[src/rtl/irq_ctrl.sv]
// irq_ctrl: programmable interrupt controller on the bridge at BASE (PEND/MASK/MODE/ID/EOI).
// Optional: define IRQ_SYNC_EN to pass dev_irq through a 2-flop synchronizer first.
module irq_ctrl #(
    parameter int unsigned NLINE = 6,
    parameter logic [31:0] BASE  = 32'h0000_7F20
) (
    input  logic             clk,
    input  logic             rst_n,
    input  logic [NLINE-1:0] dev_irq,
    input  logic [31:0]      addr,
    input  logic [31:0]      wd,
    input  logic             we,
    input  logic             re,
    output logic [31:0]      rd,
    output logic             hit,
    output logic [5:0]       HWInt
);
    typedef enum logic [1:0] {IDLE, REQ, SERV} state_t;

    state_t           state_q, state_d;
    logic [NLINE-1:0] pend_q, pend_d, mask_q, mask_d, mode_q, mode_d;
    logic [NLINE-1:0] isr_q, isr_d, irq_q, dev_s, req, w1c;
    logic [2:0]       idx_q, idx_d, sel_idx;
    logic [5:0]       hwint_q, hwint_d;
    logic [31:0]      off;
    logic             sel_pend, sel_mask, sel_mode, sel_id, sel_eoi, sel_any, ack;
    logic             unused_wd;

    assign unused_wd = ^wd[31:NLINE];

`ifdef IRQ_SYNC_EN
    logic [NLINE-1:0] sync1_q, sync2_q;
    always_ff @(posedge clk or negedge rst_n) begin
        if (!rst_n) begin
            sync1_q <= '0;
            sync2_q <= '0;
        end else begin
            sync1_q <= dev_irq;
            sync2_q <= sync1_q;
        end
    end
    assign dev_s = sync2_q;
`else
    assign dev_s = dev_irq;
`endif

    always_comb begin
        off      = addr - BASE;
        hit      = (addr >= BASE) && (addr <= BASE + 32'h10);
        sel_pend = hit && (off == 32'h00);
        sel_mask = hit && (off == 32'h04);
        sel_mode = hit && (off == 32'h08);
        sel_id   = hit && (off == 32'h0C);
        sel_eoi  = hit && (off == 32'h10);
        rd       = '0;
        if (sel_pend) rd[NLINE-1:0] = pend_q;
        if (sel_mask) rd[NLINE-1:0] = mask_q;
        if (sel_mode) rd[NLINE-1:0] = mode_q;
        if (sel_id)   rd = {state_q == REQ, 28'b0, idx_q};
    end

    // Lowest enabled pending index wins.
    always_comb begin
        req     = pend_q & mask_q;
        sel_any = 1'b0;
        sel_idx = '0;
        for (int unsigned i = 0; i < NLINE; i++) begin
            if (req[i] && !sel_any) begin
                sel_any = 1'b1;
                sel_idx = 3'(i);
            end
        end
    end

    always_comb begin
        state_d = state_q;
        idx_d   = idx_q;
        isr_d   = isr_q;
        hwint_d = '0;
        ack     = 1'b0;
        case (state_q)
            IDLE: begin
                if (sel_any) begin
                    state_d = REQ;
                    idx_d   = sel_idx;
                    hwint_d = 6'd1 << sel_idx;
                end
            end
            REQ: begin
                // An acknowledge already returned a valid idx, so it beats a same-cycle drop.
                if (re && sel_id) begin
                    ack          = 1'b1;
                    isr_d[idx_q] = 1'b1;
                    state_d      = SERV;
                end else if (!mask_q[idx_q] || !pend_q[idx_q]) begin
                    state_d = IDLE;
                end else begin
                    hwint_d = 6'd1 << idx_q;
                end
            end
            SERV: begin
                if (we && sel_eoi) begin
                    isr_d   = '0;
                    state_d = IDLE;
                end
            end
            default: state_d = IDLE;
        endcase
    end

    always_comb begin
        w1c    = (we && sel_pend) ? wd[NLINE-1:0] : '0;
        mask_d = (we && sel_mask) ? wd[NLINE-1:0] : mask_q;
        mode_d = (we && sel_mode) ? wd[NLINE-1:0] : mode_q;
        pend_d = '0;
        for (int unsigned i = 0; i < NLINE; i++) begin
            // Level lines use next-cycle ISR so they drop at acknowledge and re-pend at EOI.
            if (mode_q[i])
                pend_d[i] = (pend_q[i] & ~w1c[i] & ~(ack && (idx_q == 3'(i))))
                          | (dev_s[i] & ~irq_q[i]);
            else
                pend_d[i] = dev_s[i] & ~isr_d[i];
        end
    end

    always_ff @(posedge clk or negedge rst_n) begin
        if (!rst_n) begin
            state_q <= IDLE;
            pend_q  <= '0;
            mask_q  <= '0;
            mode_q  <= '0;
            isr_q   <= '0;
            irq_q   <= '0;
            idx_q   <= '0;
            hwint_q <= '0;
        end else begin
            state_q <= state_d;
            pend_q  <= pend_d;
            mask_q  <= mask_d;
            mode_q  <= mode_d;
            isr_q   <= isr_d;
            irq_q   <= dev_s;
            idx_q   <= idx_d;
            hwint_q <= hwint_d;
        end
    end

    assign HWInt = hwint_q;
endmodule
[config.mk]
export PLATFORM = asap7
export DESIGN_NAME = irq_ctrl
export DESIGN_NICKNAME = d
export VERILOG_FILES = /design/src/rtl/irq_ctrl.sv
export SDC_FILE = /design/constraint.sdc
export NUM_CORES = 1
export LEC_CHECK = 0
export ABC_AREA = 1
export BUFFER_PORTS_ARGS = -buffer_cell BUFx2_ASAP7_75t_R
export CAP_MARGIN = 25
export CORE_UTILIZATION = 50
export CORNER = TC
export CTS_BUF_LIST = BUFx8_ASAP7_75t_R
export CTS_CLUSTER_SIZE = 16
export DETAILED_ROUTE_END_ITERATION = 8
export PLACE_DENSITY = 0.79
export SYNTH_ARGS = -nofsm -noshare
export SYNTH_HDL_FRONTEND = slang
export SYNTH_SLANG_ARGS = --single-unit
[constraint.sdc]
# times in ps, capacitances in fF
create_clock -name clk -period 390 [get_ports clk]
set_clock_uncertainty 15 [all_clocks]
set_input_delay 39 -clock clk [delete_from_list [all_inputs] [get_ports clk]]
set_output_delay 39 -clock clk [all_outputs]
set_load 1 [all_outputs]
Word level (Yosys, flattened, before mapping)
Cells that the tools add are included.
{ "totals": {"ff_bits": 41, "elab_cells": 163} }
{ "op_classes": {"order_cmp": 4, "n_bitwise": 56, "add_sub_neg": 1, "eq_ne": 14, "mux": 42, "n_shift": 2, "reduce_logical": 36} }
{ "op_table": {"columns": ["cell", "count"], "rows": [
  ["32-bit by 4-bit == test with 1-bit output, second input constant", 2],
  ["6-bit two-way mux", 9],
  ["32-bit by 3-bit == test with 1-bit output, second input constant", 1],
  ["32-bit by 5-bit == test with 1-bit output, second input constant", 1],
  ["32-bit by 15-bit greater-or-equal comparator with 1-bit output, second input constant", 1],
  ["32-bit by 15-bit less-or-equal comparator with 1-bit output, second input constant", 1],
  ["32-bit logical NOT", 1],
  ["32-bit two-way mux", 1],
  ["32-bit by 15-bit subtractor with 32-bit output, second input constant", 1],
  ["1-bit bitwise AND", 24],
  ["1-bit NOT", 24],
  ["6-bit one-hot mux with 2 select lines", 2],
  ["1-bit logical AND", 23],
  ["1-bit two-way mux", 18],
  ["3-bit two-way mux", 4],
  ["1-bit by 3-bit left shift with 6-bit output, first input constant", 2],
  ["2-bit two-way mux", 4],
  ["1-bit logical NOT", 7],
  ["6-bit bitwise AND", 1],
  ["1-bit binary-select mux with 3-bit select", 2],
  ["3-bit by 2-bit == test with 1-bit output, second input constant", 2],
  ["3-bit == test, second input constant", 2],
  ["1-bit OR", 6],
  ["6-bit OR", 1],
  ["other kinds (14)", 15]
]} }

Depth between registers and ports, before layout
Gate-level depths: netlist of run 1.
{ "depth": {"depth_word": 20, "depth_mapped": 13, "mapped_depth_nobuf": 13} }

Worst setup path after synthesis of run 1
OpenSTA, ideal clock, no wires.
{ "synth_path": {"kind": "input to register", "start": "input port addr[22]", "end": "register pend_q[2]", "stages": 11, "required_time_ps": 346.9, "path_slack_ps": 82.9, "setup_time_ps": 28.1, "arrival_ps": 264.0, "n_path_buf": 0, "path_cell_list": "NOR2x1 AND2x2 NAND2x1 NOR2x2 NAND3x2 NOR3x2 NAND3x2 NOR2x2 AOI21x1 NAND3x1 OAI21x1"} }
{ "synth_via": {"elab_chain_len": 11, "word_cells_on_any_way": 28, "cone_classes": "add/sub (1); order compare (2); eq/ne (2); mux (7); bitwise (7); reduce/logical (9)"} }
{ "synth_lines": {"columns": ["item", "line", "source"], "rows": [
  ["start: declaration", "10", "input logic [31:0] addr,"],
  ["32-bit by 15-bit subtractor with 32-bit output (tied with other cells)", "48", "off = addr - BASE;"],
  ["32-bit by 4-bit == test with 1-bit output / 1-bit logical AND (equally long branches)", "53, 49", null],
  ["1-bit logical AND", "53", "sel_id = hit && (off == 32'h0C);"],
  ["1-bit logical AND", "91", "if (re && sel_id) begin"],
  ["1-bit two-way mux", "91", null],
  ["1-bit two-way mux", "81", "case (state_q)"],
  ["1-bit logical AND", "119", "pend_d[i] = (pend_q[i] & ~w1c[i] & ~(ack && (idx_q == 3'(i))))"],
  ["1-bit NOT", "119", null],
  ["1-bit bitwise AND", "119", null],
  ["1-bit OR", "120", "| (dev_s[i] & ~irq_q[i]);"],
  ["1-bit two-way mux (*)", "118", "if (mode_q[i])"],
  ["net pend_d[2]", "21", "logic [NLINE-1:0] pend_q, pend_d, mask_q, mask_d, mode_q, mode_d;"],
  ["end signal: assignment", "138", "pend_q <= pend_d;"],
  ["end: declaration", "21", null]
]} }
Mark *: on every way through the listed nets, which the timed path passes. The rest lies on a longest branch.
A chain may end at the register's enable or synchronous reset.

Worst setup path in the final report of run 1
{ "layout_path": {"start": "input port addr[11]", "end": "output port rd[0]"} }
{ "layout_via": {"elab_chain_len": 7, "word_cells_on_any_way": 16, "cone_classes": "add/sub (1); order compare (2); eq/ne (3); mux (4); reduce/logical (6)"} }
{ "layout_lines": {"columns": ["item", "line", "source"], "rows": [
  ["32-bit by 15-bit subtractor with 32-bit output (tied with other cells)", "48", null],
  ["32-bit logical NOT / 1-bit logical AND (equally long branches)", "50, 49", null],
  ["1-bit logical AND", "50", "sel_pend = hit && (off == 32'h00);"],
  ["6-bit two-way mux", "56", "if (sel_pend) rd[NLINE-1:0] = pend_q;"],
  ["6-bit two-way mux", "57", "if (sel_mask) rd[NLINE-1:0] = mask_q;"],
  ["6-bit two-way mux", "58", "if (sel_mode) rd[NLINE-1:0] = mode_q;"],
  ["32-bit two-way mux (*)", "59", "if (sel_id) rd = {state_q == REQ, 28'b0, idx_q};"],
  ["end: declaration", "14", "output logic [31:0] rd,"]
]} }
Every way passes the cells marked *; elsewhere a longest branch is shown, timed or not.

==> flow_metrics.tcl, run 1 <==
set metrics [dict create \
    crit_required_ps 336 \
    status "finished with violations" \
    rsz0062_at_grt "false" \
    hold_path.startpoint "wd[5]" \
    slowest_stage "AND2x2" \
    wl_per_cell_um 1.59 \
    worstPathCellList "BUFx2 -> NAND2x1 -> NOR2x1 -> NAND2x2 -> NOR2x2 -> NAND3x2 -> NOR3x1 -> AND2x2 -> AOI22x1 -> NAND2x1 -> AO21x1 -> BUFx2" \
    period_share_pct 87.7 \
    hold_ws_ps -0.209 \
    viasPerCell 5.87 \
    ant_nets 0 \
    num-nets-final 560 \
    ioPinCount 113 \
    place.gp.congestion 0.577 \
    fin_cells 555 \
    p_leak_nw 40.9 \
    synth_area_leaders "DFFASRHQNx1 (35%), NOR2x1 (9.5%), INVx1 (6.8%)" \
    drtPass1Iterations 4 \
    vias 3259 \
    synthXorXnorAreaFrac_pct 0 \
    setup_viol 0 \
    yosysMostFrequentCell "INVx1" \
    clk_path_buf_depth 2 \
    synth_compound_area_share_pct 19.9 \
    cts_tree "built" \
    cp-start-kind "input port" \
    synthAdderAreaFrac_pct 0 \
    fmax_mhz 2920 \
    combinationalPowerShare_pct 31.4 \
    end_kind "output pin" \
    drtIter0Drc 83 \
    dpl_cell_area_um2 51.6 \
    fin_tns_setup_ps 0 \
    drive_above_1_share_pct 26.5 \
    area_growth_pct 21.9 \
    num-fill-cells 473 \
    critical_path.startpoint "addr[11]" \
    synth_comb_area_leader "simple AND/OR/NAND/NOR gates" \
    cts_max_level 2 \
    cap_violations 0 \
    crit_arrival_ps 288 \
    syn_area_um2 44.4 \
    seq_area_um2 15.5 \
    cpLargestDelayFamily "simple AND/OR/NAND/NOR gates" \
    clk_pin_slew_worst_paths_ps 16 \
    syn_avg_cell_area_um2 0.122 \
    hold_viol 1 \
    crit_fanout 6 \
    synthSimpleGateAreaFrac_pct 33.1 \
    min-delay-path-class "input port to flop" \
    r2r_setup_slack_ps 67 \
    synth_top_area_share_pct 35.0 \
    clk_latency_ps 48 \
    die_area_um2 131 \
    synthArstFlopShare_pct 100 \
    intPower_mw 0.205 \
    grt_max_degree 42 \
    postCtsSetupBuffers 0 \
    seqPwrFrac_pct 35.7 \
    multi_input_area_um2 23.5 \
    finalCriticalPeriod_ps 342 \
    slowest_delay_ps 37 \
    worstSetupPathType "input port to output pin" \
    pwr-share-clk_pct 32.9 \
    antennaDiodeCount 0 \
    grt_pass1_wl_mm 1.45 \
    netSwitchingFraction_pct 34.7 \
    post-route-cell-area_um2 54.1 \
    port_buffers 61 \
    drv_slew 0 \
    dpl.hpwl_um 738 \
    vdd_ir_drop_max_v 0.00304 \
    start_util_pct 51.5 \
    grt_overflow 0 \
    netlist_top_cells_count "INVx1 (69), NOR2x1 (48), DFFASRHQNx1 (41)" \
    p_per_area_nw_per_um2 5800 \
    post-route-util_pct 62.8 \
    grt_pass1_vias 3227 \
    wl_um 882 \
    syn_inst 365 \
    synth-seq-area-share_pct 35.0 \
    violations "negative hold slack" \
    die_height_um 11.4 \
    synth_cell_types 32 \
    slew-limit-headroom_pct 36.4 \
    synth-seq-cells 41 \
    core_area_um2 86.3 \
    ctsRootBufferMaster "BUFx8" \
    cts_num_sinks 41 \
    dp.cells 530 \
    ys.flop_type "DFFASRHQNx1" \
    p_switching_mw 0.109 \
    synth_largest_area_cell "DFFASRHQNx1" \
    route.detailed.drc 0 \
    reg2reg_from "idx_q[0]$_DFFE_PN0P_" \
    die_x_um 11.4 \
    yosysWarningCount 1 \
    grt_usage_pct 8.35 \
    rows 34 \
    path_buf_inv 2 \
    tightest_slew_ps 203 \
    cts_buffers 5 \
]
==> power groups by stage <==
stage | logic (mW) | clock network, mW | registers [mW]
floorplan | 0.0796 | 0 | 0.110
global placement | 0.0943 | 0 | 0.115
detailed placement | 0.0952 | 0 | 0.115
CTS | 0.0981 | 0.104 | 0.112
global route | 0.104 | 0.108 | 0.113
finish | 0.0987 | 0.103 | 0.112
==> registers in the layout (all words and copies together), names as in the netlist <==
| signal | cells |
|---|---|
| HWInt | 6 |
| idx_q | 3 |
| irq_q | 6 |
| isr_q | 6 |
| mask_q | 6 |
| mode_q | 6 |
| pend_q | 6 |
| state_q | 2 |
==> metrics by stage <==
| step | setup WS, ps | total power, mW |
|---|---|---|
| after floorplan | 82.9 | 0.190 |
| after global placement | 41.9 | 0.209 |
| after detailed placement | 37.8 | 0.210 |
| after CTS | 47.2 | 0.315 |
| after global routing | 36.9 | 0.325 |
| final | 47.8 | 0.314 |
==> routing by layer <==
layer  GRT usage (%)  wire length (µm)
M2              16.8               292
M3              17.6               447
M4              3.40               102
M5              3.05                39
M6                 0                 0
M7                 0                 0
==> worst register-to-register path: cells and delay by family (launching register included) <==
| family | cells | stage delay, ps |
|---|---|---|
| AOI/OAI and AO/OA | 4 | 93 |
| and+or+nand+nor | 3 | 82 |
| buffers and inverters | 1 | 24 |
| DFF | 1 | 89 |
==> final cells by class <==
class | instances | share of cell area [%]
Tap cell | 68 | 3.66
Sequential cell | 41 | 28.7
Timing Repair Buffer | 79 | 10.7
Clock buffer | 7 | 2.26
Inverter | 71 | 5.82
Clock inverter | 1 | 0.108
Multi-Input combinational cell | 222 | 43.4
Tie cell | 66 | 5.33
==> logic make-up after synthesis <==
logic type / after synthesis
AOI/OAI and AO/OA: 78
buffers and inverters: 100
DFF: 41
other: 2
and+or+nand+nor: 144
==> layout by cell type (no fill, tap or decap) <==
cell / instances
AND2x2: 21
AND3x1: 17
AND4x1: 2
AND4x2: 1
AO21x1: 23
AO221x1: 7
AO22x1: 1
AO32x1: 2
AOI211x1: 1
AOI21x1: 12
AOI221x1: 1
AOI22x1: 3
BUFx2: 78
BUFx3: 1
BUFx8: 7
DFFASRHQNx1: 41
INVx1: 69
INVx2: 2
INVx3: 1
NAND2x1: 30
NAND2x2: 3
NAND3x1: 7
NAND3x2: 2
NOR2x1: 48
NOR2x2: 4
NOR3x1: 4
NOR3x2: 2
OA211x2: 2
OA21x2: 5
OAI21x1: 20
OAI22x1: 1
OR3x1: 3
TIEHIx1: 41
TIELOx1: 25
==> worst paths after layout <==
path,to,cells past startpoint
min in group asynchronous,isr_q[4]$_DFF_PN0_,1
min reg2reg,pend_q[2]$_DFF_PN0_,1
max in group asynchronous,pend_q[3]$_DFF_PN0_,1
max,rd[0],12
max reg2reg,state_q[1]$_DFFE_PN0P_,8
min,mode_q[5]$_DFFE_PN0P_,2
==> repair_timing <==
item                                   4_1_cts  5_1_grt
setup endpoints to repair                    0        0
hold buffers                                14        3
endpoints found under the hold margin        9        5
resized for setup                            0        0
Note: power is estimated with default switching activity, not from simulation.
==> run 2: changes to the inputs <==
CORE_UTILIZATION = 44   (was 50)
PLACE_DENSITY = 0.71   (was 0.79)
==> flow_metrics.tcl, run 2 (synthesized netlist as in run 1, its figures left out) <==
set metrics [dict create \
    status "finished with violations" \
    violations "negative hold slack" \
    r2r_setup_slack_ps 70 \
    fin_tns_setup_ps 0 \
    antennaDiodeCount 0 \
    cts_buffers 5 \
    route.detailed.drc 0 \
    end_kind "output pin" \
    ioPinCount 113 \
    multi_input_area_um2 23.5 \
    place.gp.congestion 0.556 \
    grt_max_degree 42 \
    ctsRootBufferMaster "BUFx8" \
    wl_um 868 \
    core_area_um2 97.1 \
    p_per_area_nw_per_um2 5770 \
    ant_nets 0 \
    min-delay-path-class "input port to asynchronous set/reset pin" \
    drv_slew 0 \
    globalRoute.busiestLayer "M2" \
    drive_above_1_share_pct 26.5 \
    dpl.hpwl_um 732 \
    seq_area_um2 15.5 \
    crit_required_ps 336 \
    p_leak_nw 40.9 \
    slew-limit-headroom_pct 35.9 \
    grt_pass1_vias 3210 \
    vdd_ir_drop_max_v 0.00226 \
    worstSetupPathType "input port to output pin" \
    post-route-cell-area_um2 54.3 \
    worstPathCellList "BUFx2 -> NAND2x1 -> NOR2x1 -> NAND2x2 -> NOR2x2 -> NAND3x2 -> NOR3x1 -> AND2x2 -> AOI22x1 -> NAND2x1 -> AO21x1 -> BUFx2" \
    num-fill-cells 554 \
    vias 3309 \
    grt_overflow 0 \
    final_common_cell "BUFx2" \
    clk_latency_ps 48 \
    fmax_mhz 2910 \
    hold_viol 3 \
    gr-usage-m3_pct 15.4 \
    cts_tree "built" \
    grt_pass1_wl_mm 1.46 \
    clk_pin_slew_worst_paths_ps 15 \
    die_area_um2 145 \
    m4_usage_pct 3.31 \
    drtPass1Iterations 4 \
    cp-start-kind "input port" \
    post-route-util_pct 55.9 \
    rsz0062_at_grt "false" \
    slowest_delay_ps 37 \
    rows 36 \
    finalCriticalPeriod_ps 343 \
    reg2reg_from "idx_q[0]$_DFFE_PN0P_" \
    die_height_um 12.0 \
    drtIter0Drc 63 \
    rr_worst_depth 8 \
    crit_fanout 6 \
    num-nets-final 560 \
    cts_max_level 2 \
    cts_num_sinks 41 \
    port_buffers 61 \
    wl_per_cell_um 1.55 \
    final.setup.worst_slack_ps 46.9 \
    pre_cts_ws_ps 36.0 \
    dpl_cell_area_um2 51.7 \
    m2_usage_pct 15.7 \
    postCtsSetupBuffers 0 \
    clk_path_buf_depth 2 \
    viasPerCell 5.92 \
    p_total_mw 0.313 \
    r2r_end "state_q[1]$_DFFE_PN0P_" \
    area_growth_pct 22.2 \
    tightest_slew_ps 205 \
    slowest_stage "AND2x2" \
    die_x_um 12.0 \
    crit_arrival_ps 289 \
    start_util_pct 45.7 \
    grt_usage_pct 7.54 \
    hold_ws_ps -1.01 \
    layout_common_cells "BUFx2 (78), INVx1 (69), NOR2x1 (48)" \
    period_share_pct 88.0 \
    setup_viol 0 \
    cap_violations 0 \
]
run 2: cell counts in the layout (fill, tap and decap cells not counted):
Identical to the previous run, type by type.
run 2: worst max-delay path by stage:
stage | startpoint | to | slack, ps | cells after the start
6_report | addr[8] | rd[0] | 47 | 12
5_1_grt | addr[8] | rd[0] | 35 | 12
4_1_cts | addr[8] | rd[0] | 47 | 12
3_5_place_dp | addr[8] | pend_q[5]$_DFF_PN0_ | 36 | 12
3_3_place_gp | addr[8] | pend_q[5]$_DFF_PN0_ | 41 | 12
2_1_floorplan | addr[22] | pend_q[2]$_DFF_PN0_ | 83 | 11
run 2: metrics by stage:
stage	hold slack [ps]	std cells
after floorplan	2.84	429
after global placement	32.9	534
after detailed placement	32.9	534
after CTS	0.0940	556
after global routing	0.146	559
final	-1.01	559
run 2: cell type report:
type	instances	share of cell area, %
Clock buffer	7	2.26
Tie cell	66	5.32
Sequential cell	41	28.6
Clock inverter	1	0.107
Multi-Input combinational cell	222	43.3
Inverter	71	5.80
Timing Repair Buffer	79	10.6
Tap cell	72	3.87
run 2: repair_timing:
action,in CTS,in global routing
hold endpoints to repair,11,4
gates resized for setup,0,0
hold buffers,14,3
run 2: layer usage:
| metal | wire length, µm | share of wire [%] |
|---|---|---|
| M7 | 0 | 0 |
| M6 | 0 | 0 |
| M5 | 37 | 4.3 |
| M4 | 97 | 11 |
| M3 | 424 | 49 |
| M2 | 308 | 35 |
run 2: where the power goes:
group | internal, mW | leakage (nW) | switching, mW
combinational | 0.0382 | 31.8 | 0.0600
sequential | 0.105 | 7.40 | 0.00694
clock | 0.0614 | 1.72 | 0.0411
total | 0.205 | 40.9 | 0.108
run 2: critical path: cells and delay by family:
kind                   cells  cell delay, ps
and+or+nand+nor            8             164
AOI/OAI and AO/OA          2              44
buffers and inverters      2              39
==> run 3: changes to the inputs <==
CORE_UTILIZATION = 35   (was 44)
PLACE_DENSITY = default   (was 0.71)
==> flow_metrics.tcl, run 3 (synthesized netlist as in run 1, its figures left out) <==
set metrics [dict create \
    grt_pass1_wl_mm 1.50 \
    wl_per_cell_um 1.61 \
    ctsRootBufferMaster "BUFx8" \
    cts_tree "built" \
    slew-limit-headroom_pct 43.0 \
    dpl.hpwl_um 766 \
    setup_viol 0 \
    cts_buffers 5 \
    rows 41 \
    r2r_setup_slack_ps 69 \
    r2r_end "idx_q[1]$_DFFE_PN0P_" \
    p_per_area_nw_per_um2 5490 \
    reg2reg_from "mask_q[0]$_DFFE_PN0P_" \
    worstSetupPathType "input port to output pin" \
    drtPass1Iterations 4 \
    start_util_pct 35.7 \
    num-fill-cells 703 \
    final_common_cell "BUFx2" \
    ant_nets 0 \
    antennaDiodeCount 0 \
    end_kind "output pin" \
    cp-start-kind "input port" \
    pwr-share-clk_pct 29.3 \
    grt_max_degree 42 \
    core_area_um2 124 \
    drive_above_1_share_pct 26.5 \
    endpoint "rd[0]" \
    netSwitchingFraction_pct 36.6 \
    grt_usage_pct 6.53 \
    drv_slew 0 \
    crit_arrival_ps 289 \
    dpl_cell_area_um2 52.0 \
    hold_viol 0 \
    vias 3289 \
    post-route-util_pct 43.7 \
    place.gp.congestion 0.594 \
    fmax_mhz 2920 \
    hold_ws_ps 8.45 \
    wl_m4_um 101 \
    seq_area_um2 15.5 \
    cap_violations 0 \
    wl_um 915 \
    crit_required_ps 336 \
    fin_cells 569 \
    finalCriticalPeriod_ps 343 \
    clk_path_buf_depth 2 \
    p_leak_nw 40.6 \
    die_x_um 13.3 \
    die_area_um2 176 \
    num-nets-final 561 \
    grt_overflow 0 \
    cts_hold_buf 18 \
    worstPathCellList "BUFx2 -> NAND2x1 -> NOR2x1 -> NAND2x2 -> NOR2x2 -> NAND3x2 -> NOR3x1 -> AND2x2 -> AOI22x1 -> NAND2x1 -> AO21x1 -> BUFx2" \
    multi_input_area_um2 23.5 \
    final.setup.worst_slack_ps 47.2 \
    drtIter0Drc 62 \
    p_switching_mw 0.109 \
    dp.cells 544 \
    post-route-cell-area_um2 54.3 \
    critical_path.startpoint "addr[8]" \
    die_height_um 13.3 \
    ctsResizeCount 0 \
    rr_worst_depth 9 \
    postCtsSetupBuffers 0 \
    seqPwrFrac_pct 37.6 \
    cts_max_level 2 \
    clk_pin_slew_worst_paths_ps 17 \
    crit_fanout 6 \
    min-delay-path-class "input port to asynchronous set/reset pin" \
    grt_pass1_vias 3223 \
    ioPinCount 113 \
    period_share_pct 87.9 \
    m3_wirelength_um 455 \
    route.detailed.drc 0 \
    tightest_slew_ps 182 \
    fin_tns_setup_ps 0 \
    slowest_stage "AND2x2" \
    slowest_delay_ps 37 \
    pre_cts_ws_ps 36.6 \
    m2_length_um 326 \
    area_growth_pct 22.4 \
    clk_latency_ps 50 \
    p_total_mw 0.298 \
    vdd_ir_drop_max_v 0.00376 \
    cts_num_sinks 41 \
    status "finished clean" \
    intPower_mw 0.189 \
    layout_common_cells "BUFx2 (79), INVx1 (69), NOR2x1 (48)" \
    port_buffers 61 \
    rsz0062_at_grt "false" \
    viasPerCell 5.78 \
    combinationalPowerShare_pct 33.1 \
]
[run 3: cell types whose count changed in the layout (fill, tap and decap cells not counted)]
cell   change
BUFx2      +1
INVx3      +1
BUFx8      -2
[run 3: layout make-up]
class | instances | area share [%]
Multi-Input combinational cell | 222 | 43.3
Sequential cell | 41 | 28.6
Timing Repair Buffer | 80 | 10.8
Inverter | 71 | 5.80
Tie cell | 66 | 5.31
Tap cell | 82 | 4.40
Clock buffer | 5 | 1.61
Clock inverter | 2 | 0.241
[run 3: critical path, delay by kind of cell]
family	cells	cell delay, ps
and+or+nand+nor	8	164
AOI/OAI and AO/OA	2	44
buffers and inverters	2	39
[run 3: worst min path at each step]
stage	from	endpoint	slack, ps	cells after the start
after global routing	dev_irq[1]	irq_q[1]$_DFF_PN0_	12	3
after floorplan	rst_n	HWInt[0]$_DFF_PN0_	3	0
after global placement	dev_irq[4]	irq_q[4]$_DFF_PN0_	33	1
final	rst_n	mask_q[4]$_DFFE_PN0P_	8	1
after CTS	rst_n	mask_q[4]$_DFFE_PN0P_	11	1
after detailed placement	dev_irq[1]	irq_q[1]$_DFF_PN0_	33	1
[run 3: metal layers]
| layer | vias up | global-route usage [%] | share of wire (%) |
|---|---|---|---|
| M3 | 201 | 13.7 | 50 |
| M5 | 0 | 1.93 | 3.5 |
| M4 | 42 | 2.97 | 11 |
| M6 | 0 | 0 | 0 |
| M2 | 1734 | 13.3 | 36 |
| M1 | 1312 | - | - |
| M7 | - | 0 | 0 |
[run 3: power groups by stage]
stage               Combinational [mW]  Clock, mW  Sequential [mW]
floorplan                       0.0796          0            0.110
global placement                0.0954          0            0.115
detailed placement              0.0959          0            0.115
CTS                             0.0989     0.0884            0.112
global route                     0.104     0.0932            0.113
finish                          0.0988     0.0873            0.112
